--- src/rtl/adder_pipe_if.sv ---
// adder_pipe_if: operand/result handshake bundle for adder_pipe; no logic, no latency.
// Both directions use valid/ready. The slave drives in_ready and result; the master drives operands and out_ready.
interface adder_pipe_if #(
  parameter int WIDTH = 8
);
  logic             in_valid;
  logic             in_ready;
  logic [WIDTH-1:0] X;
  logic [WIDTH-1:0] Y;
  logic             sub;
  logic             out_valid;
  logic             out_ready;
  logic [WIDTH-1:0] sum;
  logic             cout;

  modport master (
    output in_valid, X, Y, sub, out_ready,
    input  in_ready, out_valid, sum, cout
  );

  modport slave (
    input  in_valid, X, Y, sub, out_ready,
    output in_ready, out_valid, sum, cout
  );
endinterface

--- src/rtl/adder_pipe.sv ---
// adder_pipe: add/sub, STAGE_BITS resolved per stage, latency WIDTH/STAGE_BITS cycles; stall freezes every stage.
// in_ready = !out_valid || out_ready; ADDER_PIPE_SAT_EN makes the final stage saturate the sum.
module adder_pipe #(
  parameter int WIDTH      = 8,
  parameter int STAGE_BITS = 2
) (
  input  logic         clk,
  input  logic         rst_n,
  adder_pipe_if.slave  bus
);

  localparam int SB     = STAGE_BITS;
  localparam int NSTAGE = WIDTH / STAGE_BITS;

  if (WIDTH < 1 || STAGE_BITS < 1 || (WIDTH % STAGE_BITS) != 0) begin : g_bad_cfg
    $error("adder_pipe: WIDTH must be a positive multiple of STAGE_BITS");
  end

  logic [NSTAGE-1:0] vld_q;
  logic [NSTAGE-1:0] c_q;
  logic              sub_q [NSTAGE];
  logic [WIDTH-1:0]  a_q   [NSTAGE];
  logic [WIDTH-1:0]  b_q   [NSTAGE];
  logic [WIDTH-1:0]  s_q   [NSTAGE];

  logic [NSTAGE-1:0] vld_i;
  logic [NSTAGE-1:0] c_i;
  logic              sub_i [NSTAGE];
  logic [WIDTH-1:0]  a_i   [NSTAGE];
  logic [WIDTH-1:0]  b_i   [NSTAGE];
  logic [WIDTH-1:0]  s_i   [NSTAGE];

  logic [SB:0]       seg   [NSTAGE];
  logic [NSTAGE-1:0] c_n;
  logic [WIDTH-1:0]  s_n   [NSTAGE];
  logic [WIDTH-1:0]  s_last;
  logic              advance;

  assign advance      = !bus.out_valid || bus.out_ready;
  assign bus.in_ready = advance;

  // Stage 0 takes the bus; Y is pre-inverted so subtraction is X + ~Y + 1.
  always_comb begin
    vld_i[0] = bus.in_valid;
    c_i[0]   = bus.sub;
    sub_i[0] = bus.sub;
    a_i[0]   = bus.X;
    b_i[0]   = bus.sub ? ~bus.Y : bus.Y;
    s_i[0]   = '0;
    for (int k = 1; k < NSTAGE; k++) begin
      vld_i[k] = vld_q[k-1];
      c_i[k]   = c_q[k-1];
      sub_i[k] = sub_q[k-1];
      a_i[k]   = a_q[k-1];
      b_i[k]   = b_q[k-1];
      s_i[k]   = s_q[k-1];
    end
  end

  always_comb begin
    for (int k = 0; k < NSTAGE; k++) begin
      seg[k] = {1'b0, a_i[k][k*SB +: SB]} + {1'b0, b_i[k][k*SB +: SB]}
             + {{SB{1'b0}}, c_i[k]};
      c_n[k] = seg[k][SB];
      s_n[k] = s_i[k];
      s_n[k][k*SB +: SB] = seg[k][SB-1:0];
    end
  end

`ifdef ADDER_PIPE_SAT_EN
  // Clamp only the sum; cout still reports the raw carry/borrow.
  always_comb begin
    s_last = s_n[NSTAGE-1];
    if (!sub_i[NSTAGE-1] && c_n[NSTAGE-1]) begin
      s_last = '1;
    end else if (sub_i[NSTAGE-1] && !c_n[NSTAGE-1]) begin
      s_last = '0;
    end
  end
`else
  assign s_last = s_n[NSTAGE-1];
`endif

  // Data registers load only behind a valid slot, so a bubble leaves the last result in place.
  always_ff @(posedge clk or negedge rst_n) begin
    if (!rst_n) begin
      vld_q <= '0;
      c_q   <= '0;
      for (int k = 0; k < NSTAGE; k++) begin
        sub_q[k] <= 1'b0;
        a_q[k]   <= '0;
        b_q[k]   <= '0;
        s_q[k]   <= '0;
      end
    end else if (advance) begin
      vld_q <= vld_i;
      for (int k = 0; k < NSTAGE; k++) begin
        if (vld_i[k]) begin
          c_q[k]   <= c_n[k];
          sub_q[k] <= sub_i[k];
          a_q[k]   <= a_i[k];
          b_q[k]   <= b_i[k];
          s_q[k]   <= (k == NSTAGE - 1) ? s_last : s_n[k];
        end
      end
    end
  end

  assign bus.out_valid = vld_q[NSTAGE-1];
  assign bus.sum       = s_q[NSTAGE-1];
  assign bus.cout      = c_q[NSTAGE-1];

endmodule

--- src/flat_wrapper.sv ---
// flat-port wrapper written by rule: the top's interface ports become plain ports
module adder_pipe_flat 
#(
  parameter int WIDTH      = 8,
  parameter int STAGE_BITS = 2
)
  (clk, rst_n, bus_in_valid, bus_X, bus_Y, bus_sub, bus_out_ready, bus_in_ready, bus_out_valid, bus_sum, bus_cout);
  adder_pipe_if #(.WIDTH(WIDTH)) bus_i ();
  input  logic clk;
  input  logic rst_n;
  input wire logic [$bits(bus_i.in_valid)-1:0] bus_in_valid;
  input wire logic [$bits(bus_i.X)-1:0] bus_X;
  input wire logic [$bits(bus_i.Y)-1:0] bus_Y;
  input wire logic [$bits(bus_i.sub)-1:0] bus_sub;
  input wire logic [$bits(bus_i.out_ready)-1:0] bus_out_ready;
  output wire logic [$bits(bus_i.in_ready)-1:0] bus_in_ready;
  output wire logic [$bits(bus_i.out_valid)-1:0] bus_out_valid;
  output wire logic [$bits(bus_i.sum)-1:0] bus_sum;
  output wire logic [$bits(bus_i.cout)-1:0] bus_cout;
  assign bus_i.in_valid = bus_in_valid;
  assign bus_i.X = bus_X;
  assign bus_i.Y = bus_Y;
  assign bus_i.sub = bus_sub;
  assign bus_i.out_ready = bus_out_ready;
  assign bus_in_ready = bus_i.in_ready;
  assign bus_out_valid = bus_i.out_valid;
  assign bus_sum = bus_i.sum;
  assign bus_cout = bus_i.cout;
  adder_pipe #(.WIDTH(WIDTH), .STAGE_BITS(STAGE_BITS)) u_core (.clk(clk), .rst_n(rst_n), .bus(bus_i));
endmodule
--- config.mk ---
export PLATFORM = asap7
export DESIGN_NAME = adder_pipe_flat
export DESIGN_NICKNAME = d
export VERILOG_FILES = /design/src/rtl/adder_pipe_if.sv /design/src/rtl/adder_pipe.sv /design/src/flat_wrapper.sv
export SDC_FILE = /design/constraint.sdc
export NUM_CORES = 1
export LEC_CHECK = 0
export ABC_CLOCK_PERIOD_IN_PS = 240
export BUFFER_PORTS_ARGS = -buffer_cell BUFx2_ASAP7_75t_R
export CELL_PAD_IN_SITES_DETAIL_PLACEMENT = 0
export CELL_PAD_IN_SITES_GLOBAL_PLACEMENT = 1
export CORE_MARGIN = 1
export CORE_UTILIZATION = 48
export CORNER = TC
export DETAILED_ROUTE_END_ITERATION = 8
export HOLD_SLACK_MARGIN = 6.0
export PLACE_DENSITY_LB_ADDON = 0.1
export SLEW_MARGIN = 10
export SYNTH_ARGS = -nofsm -noshare
export SYNTH_HDL_FRONTEND = slang
export SYNTH_SLANG_ARGS = --single-unit
--- constraint.sdc ---
# times in ps, capacitances in fF
create_clock -name clk -period 240 [get_ports clk]
set_clock_uncertainty 15 [all_clocks]
set_input_delay 0 -clock clk [delete_from_list [all_inputs] [get_ports clk]]
set_output_delay 0 -clock clk [all_outputs]
set_load 1 [all_outputs]
; Yosys cells after proc, flatten, opt, wreduce, memory -nomap -nowiden
; Index checks and enable logic that the tools add are counted.
; W data, S select, Z words.
[totals]
register_bits = 76
inputBits = 21
out_inout_bits = 11
word_cells = 31
[classes]
add_sub_neg = 8
n_mux = 1
n_bitwise = 1
n_reduce_logical = 6
[op_table]
columns = op, count
row1 = $add A2 B2 Y3, 4
row2 = $add A3 B1 Y3, 4
row3 = $mux W8, 1
row4 = $not A8 Y8, 1
row5 = $reduce_and A2 Y1, 4
row6 = $logic_not A1 Y1, 1
row7 = $logic_or A1 B1 Y1, 1

; Depth between registers and ports, before layout
; Gate-level depths: netlist of run 1.
[depth]
ltp_word = 4
mapped_depth = 5
ltp_nobuf = 5

; Least setup slack after synthesis of run 1
; Ideal clock, no wire load.
[synth_timing]
path_type = register to register
startpoint = register u_core.vld_q[3]
endpoint = register u_core.s_q (netlist bit u_core.bus.sum[0])
setup_time_ps = 26.3
arrival_time_ps = 175.0
required_time_ps = 198.7
setup_slack_ps = 23.6
stages_incl_launch_ff = 6
path_buffers = 2
synth_period_minus_slack_ps = 216.4
path_cell_list = DFFASRHQNx1 > NOR2x2 > BUFx12f > BUFx12f > OA21x2 > AOI21x1
[synth_via]
elab_chain_cells = 3
[synth_lines]
columns = element, line_no
row1 = "start, declared", adder_pipe.sv:19  ; logic [NSTAGE-1:0] vld_q;
row2 = "start signal, assigned", adder_pipe.sv:96  ; vld_q <= vld_i;
row3 = $logic_not A1 Y1, adder_pipe.sv:39  ; assign advance = !bus.out_valid || bus.out_ready;
row4 = $logic_or A1 B1 Y1, adder_pipe.sv:39
row5 = $reduce_and A2 Y1 (no line), n/a
row6 = "end signal, assigned by index", adder_pipe.sv:103  ; s_q[k] <= (k == NSTAGE - 1) ? s_last : s_n[k];
row7 = "end, declared", adder_pipe.sv:24  ; logic [WIDTH-1:0] s_q [NSTAGE];
; No other way between the ends.
; A chain may end at the register's enable or synchronous reset.

; Worst setup path in the final report of run 1
[layout_timing]
startpoint = register u_core.vld_q[3]
endpoint = register u_core.a_q (netlist bit u_core.a_i[14])
[layout_via]
elab_chain_cells = 3
[layout_lines]
columns = element, line_no
row1 = $logic_not A1 Y1, adder_pipe.sv:39
row2 = $logic_or A1 B1 Y1, adder_pipe.sv:39
row3 = $reduce_and A2 Y1 (no line), n/a
row4 = "end signal, assigned by index", adder_pipe.sv:101  ; a_q[k] <= a_i[k];
row5 = "end, declared", adder_pipe.sv:22  ; logic [WIDTH-1:0] a_q [NSTAGE];
; No other way between the ends.

==> qor.txt, run 1 <==
vias in the first global route - 2,299
Synth Flop Type - DFFASRHQNx1
final layout net count - 413
Hold Path Class - input pin to flop
Tmin final - 232 ps
Worst path max stage delay - 76 ps
Cell Area, Synth - 37.1 um^2
Distinct cells, synth - 20
initial core utilization - 49.1%
largest family of logic cells by synthesized area - compound AO/OA/AOI/OAI gates
n_diodes - 0
root buf cell - BUFx2
total wire length - 597 um
Routed Antenna Nets - 0
complex-gate fraction of the synthesized area - 25.1%
RSZ-0062 raised after global routing - true
CP arrival - 254 ps
Avg Cell Area, Syn - 0.168 um^2
post-synthesis xor/xnor area fraction - 3.46%
commonest cells after routing, fill and taps aside - BUFx2, DFFASRHQNx1, TIEHIx1
# DRC - 0
gr ovfl total - 0
Synth async-reset ratio - 100%
largest net degree at the start of global routing - 31
# placed instances - 361
R2R cell count - 5
DP HPWL - 386 um
Core Util, Final - 65.2%
PortBufs - 31
CTS Buffer Depth - 2
first-pass GRT wire length - 986 um
TritonRoute pass-1 iters - 3
simple logic cell fraction of the synthesized area - 6.05%
core area - 75.6 um^2
Buf/Inv on CP - 2
via count - 2,402
Sink Count - 52
die span in x - 10.8 um
Final Slew Violations - 0
First DRT Iteration DRCs - 35
Hold Vio Cnt, Final - 0
Slowest-stage cell, CP - DFFASRHQNx1
post-route setup TNS - 0 ps
worst vdd ir - 4490 uV
Power Density - 22,100 mW/mm^2
Clock Pin Slew Worst Setup and Hold Paths - 43 ps
critical path depth - 5
Worst Hold Depth - 7
share of cells above drive strength 1 - 49.0%
status - finished clean
chip height - 10.8 um
number of CTS-inserted buffers - 5
crit path launch type - flop
clock tree from TritonCTS - built
crit path cell chain - NOR2x2, BUFx6f, BUFx3, OA21x2, AOI21x1
Seq/Total Area, Yosys - 53.1%
leak pwr - 32.4 nW
gr usage total - 6.67%
final setup violation count - 0
Skew-Pair Late Insertion Delay - 56 ps
Cells after Synth - 221
Worst Path Max Fanout - 10
FMAX - 4.31 GHz
critical path's top delay family - flip-flops
Critical Path RT - 262 ps
synthesis-to-layout area growth - 32.8%
Final period util - 96.8%
Avg WL per Cell - 1.33 um
Yosys warnings - 1
max-cap violations - 0
vias per inst - 5.34
Slew Limit Headroom - 67.9%
WS Path Type - flop to flop
Rows - 32
Worst-Margin Slew - 103 ps
CP endpoint kind - flop
IO Count - 32
CTS H-Tree Depth - 2
commonest non-fill, non-tap cell in the layout - BUFx2
register bit total from synthesis - 52
final std cells w/o fill - 450
GP Congestion - 0.517
total die area - 116 um^2
synthesized-area fraction occupied by adder cells - 3.85%
[registers in the layout, indices dropped and copies added (netlist names)]
| signal | cells |
|---|---|
| u_core.bus.sum | 8 |
| u_core.c_q | 4 |
| u_core.a_i | 12 |
| u_core.b_i | 12 |
| u_core.s_i | 12 |
| u_core.vld_q | 4 |
[cell families (layout without fill, tap and decap cells)]
kind of cell / after synthesis / count (layout)
AND/OR/NAND/NOR: 23 / 23
adder cells (fa/ha/maj): 7 / 7
other: 1 / 52
flip-flops: 52 / 52
XOR/XNOR: 8 / 8
AO/OA/AOI/OAI: 87 / 88
buffers and inverters: 43 / 156
[report_power, final]
part	internal [mW]	switching, mW
Sequential	0.407	0.0783
Clock	0.0434	0.0749
Combinational	0.242	0.243
Total	0.692	0.396
[cells in the mapped netlist, types with 3 or more instances]
cell type | number | area, um^2
AND2x2 | 6 | 0.525
AO21x1 | 7 | 0.612
AOI21x1 | 36 | 4.20
BUFx12f | 3 | 0.787
BUFx2 | 5 | 0.365
DFFASRHQNx1 | 52 | 19.7
FAx1 | 7 | 1.43
INVx1 | 29 | 1.27
NAND2x1 | 9 | 0.787
NOR2x1 | 4 | 0.350
NOR2x2 | 4 | 0.583
OA21x2 | 42 | 4.29
XOR2x2 | 6 | 0.962
[per-stage QoR]
| step | setup WS, ps | cell area [um^2] | hold slack, ps | total power [mW] |
|---|---|---|---|---|
| 3_3_place_gp | 0.985 | 42.4 | 3.35 | 0.931 |
| 4_1_cts | 0.391 | 49.0 | 6.44 | 1.09 |
| 2_1_floorplan | 23.6 | 39.3 | -36.2 | 0.886 |
| 5_1_grt | -4.02 | 49.3 | 7.16 | 1.13 |
| 6_report | 7.72 | 49.3 | 9.71 | 1.09 |
| 3_5_place_dp | -2.40 | 42.4 | 3.23 | 0.936 |
[layout make-up]
cell class	count	area (um^2)
clock buffers	8	0.685
fillers	396	26.3
inverters	30	1.34
multi-input cells	126	14.4
flip-flops and latches	52	19.7
well taps	64	1.87
tie cells	52	2.27
repair buffers	118	9.03
[metal layers]
metal / vias up / track usage [%] / wire length [um]
M6: 0 / 0 / 0
M2: 1330 / 13.2 / 208
M3: 87 / 14.8 / 329
M7: - / 0 / 0
M1: 969 / - / -
M5: 0 / 2.07 / 16
M4: 16 / 2.42 / 43
[worst min-delay path, cell delays in order]
cell and delay (ps):
BUFx2 13, BUFx2 16, BUFx2 16, XNOR2x2 21, BUFx2 16, NAND2x1 7, OA21x2 15
[timing repair]
| item | 4_1_cts | 5_1_grt |
|---|---|---|
| endpoints found under the hold margin | 94 | 1 |
| resized for setup | 0 | 4 |
| hold buffers | 73 | 1 |
| pin swaps | 1 | 5 |
| cloned | 0 | 1 |
| setup buffers | 5 | 1 |
| endpoints found under the setup margin | 26 | 12 |
[worst paths after layout]
check	endpoint	start	slack, ps
max reg2reg	u_core.a_i[14]	u_core.vld_q[3]	8
min reg2reg	u_core.a_i[6]	u_core.a_i[14]	34
max in group asynchronous	u_core.vld_q[1]	rst_n	113
min in group asynchronous	u_core.a_i[21]	rst_n	11
min	u_core.b_i[18]	bus_Y[2]	10
max	u_core.a_i[14]	u_core.vld_q[3]	8
No activity file was read; power rests on OpenSTA's default activity.
==> inputs of run 2 (changes only) <==
Settings changed: CORE_UTILIZATION 48 to 41.
==> qor.txt, run 2 (same netlist as run 1, synthesis figures left out) <==
largest net degree at the start of global routing - 27 (-13%)
root buf cell - BUFx2
GR Util M3 - 12.1% (-2.7 points)
number of CTS-inserted buffers - 5 (unchanged)
IO Count - 32 (unchanged)
total wire length - 602 um (+0.84%)
M2 GRT Util - 12.4% (-0.74 points)
final layout net count - 406 (-1.7%)
TritonRoute pass-1 iters - 3 (unchanged)
CP arrival - 260 ps (+6 ps)
GP Congestion - 0.510 (-1.3%)
WS Path Type - flop to flop
Power Density - 22,500 mW/mm^2 (+1.7%)
clock tree from TritonCTS - built
final setup violation count - 0 (unchanged)
final std cells w/o fill - 447 (-0.67%)
DP HPWL - 399 um (+3.2%)
Avg WL per Cell - 1.35 um (+1.5%)
total power - 1.11 mW (+1.6%)
Clock Pin Slew Worst Setup and Hold Paths - 44 ps (about the same)
Worst-Margin Slew - 119 ps (+15.9 ps)
worst vdd ir - 5220 uV (+16%)
DRT M2 WL - 230 um (+11%)
Tmin final - 233 ps (+0.310 ps)
routed length on M4 - 33 um (-23%)
post-route setup TNS - 0 ps (unchanged)
Hold Vio Cnt, Final - 0 (unchanged)
Hold Path Class - input pin to flop
Buf/Inv on CP - 3 (+1)
crit path launch type - flop
GRT Max-Usage Layer - M2
vias per inst - 5.32 (-0.25%)
First DRT Iteration DRCs - 57 (+63%)
total die area - 133 um^2 (+14%)
commonest cells after routing, fill and taps aside - BUFx2, DFFASRHQNx1, TIEHIx1
Slowest-stage cell, CP - DFFASRHQNx1
share of cells above drive strength 1 - 48.5% (-0.41 points)
M4 usage in global routing - 1.79% (-0.63 points)
via count - 2,380 (-0.92%)
Skew-Pair Late Insertion Delay - 57 ps (about the same)
PortBufs - 31 (unchanged)
max-cap violations - 0 (unchanged)
Slew Limit Headroom - 62.9% (-5.0 points)
Worst Path Max Fanout - 13 (+3)
RSZ-0062 raised after global routing - true
critical path's top delay family - flip-flops
CTS Buffer Depth - 2 (unchanged)
initial core utilization - 42.8% (-6.3 points)
Fillers - 468 (+18%)
FMAX - 4.30 GHz (-0.13%)
# DRC - 0 (unchanged)
status - finished clean
synthesis-to-layout area growth - 32.7%
commonest non-fill, non-tap cell in the layout - BUFx2
Rows - 34 (+6.3%)
die span in x - 11.5 um (+6.7%)
CTS H-Tree Depth - 2 (unchanged)
Worst path max stage delay - 75 ps (about the same)
Final period util - 96.9% (+0.13 points)
first-pass GRT wire length - 1020 um (+2.9%)
vias in the first global route - 2,263 (-1.6%)
# placed instances - 364 (+0.83%)
Routed Antenna Nets - 0 (unchanged)
n_diodes - 0 (unchanged)
crit path cell chain - BUFx3, OAI21x1, BUFx3, BUFx6f, NAND2x1, OA21x2
cell mode on critical path - BUFx3
Sink Count - 52 (unchanged)
gr usage total - 5.78% (-0.89 points)
CP endpoint kind - flop
Final Slew Violations - 0 (unchanged)
core area - 86.8 um^2 (+15%)
leak pwr - 32.4 nW (+0.16%)
gr ovfl total - 0 (unchanged)
Critical Path RT - 268 ps (+6 ps)
chip height - 11.5 um (+6.7%)
M3 Wirelength - 319 um (-3.0%)
## run 2: cell types whose count changed in the layout (fill, tap and decap cells not counted), moves of 2 or more
cell,change
BUFx2,-5
INVx1,-2
BUFx3,-4
BUFx10,+2
BUFx6f,-2
## run 2: metrics by stage
| stage | setup WS (ps) | cell area [um^2] | util, % | hold slack (ps) |
|---|---|---|---|---|
| after floorplan | 23.6 | 39.3 | - | -36.2 |
| after global placement | -1.11 | 42.5 | 49.0 | 7.12 |
| after detailed placement | -3.55 | 42.5 | 49.0 | 8.07 |
| after CTS | 2.40 | 49.1 | 56.6 | 6.24 |
| after global routing | -1.00 | 49.2 | 56.8 | 6.67 |
| final | 7.41 | 49.2 | 56.8 | 8.80 |
## run 2: layout make-up
cell class	instances	area [um^2]	share of cell area, %
tie	52	2.27	4.62
sequential	52	19.7	40.0
tap	68	1.98	4.03
clock buffer	8	0.948	1.92
timing repair buffer	111	8.53	17.3
multi-input combinational	126	14.4	29.2
inverter	30	1.40	2.84
## run 2: worst reg2reg max path: cells and delay by family, from the launching register on
family          cells  stage delay [ps]
buf+inv             3               75
flops               1               75
simple gates        1               17
compound gates      2               35
## run 2: timing repair
item	4_1_cts	5_1_grt
setup buffers	1	0
hold buffers	72	0
cloned	1	1
pin swaps	0	5
hold endpoints to repair	94	0
setup endpoints to repair	15	4
resized for setup	3	5
## run 2: final timing paths
path	from	end	slack, ps	cells after the start
max in group asynchronous	rst_n	u_core.c_q[3]	140	7
max reg2reg	u_core.vld_q[3]	u_core.b_i[22]	7	6
min	bus_X[7]	u_core.a_i[23]	9	6
min reg2reg	u_core.s_i[8]	u_core.s_i[0]	35	1
min in group asynchronous	rst_n	u_core.b_i[21]	11	7
max	u_core.vld_q[3]	u_core.b_i[22]	7	6
## run 2: per-layer routing
layer | up-vias | share of wire, %
M7 | - | 0
M6 | 0 | 0
M5 | 0 | 2.8
M4 | 14 | 5.5
M3 | 73 | 53
M2 | 1338 | 38
M1 | 955 | -
## run 2: power by group
part	internal, mW	switching, mW
Clock	0.0701	0.0770
Combinational	0.233	0.242
Sequential	0.407	0.0774
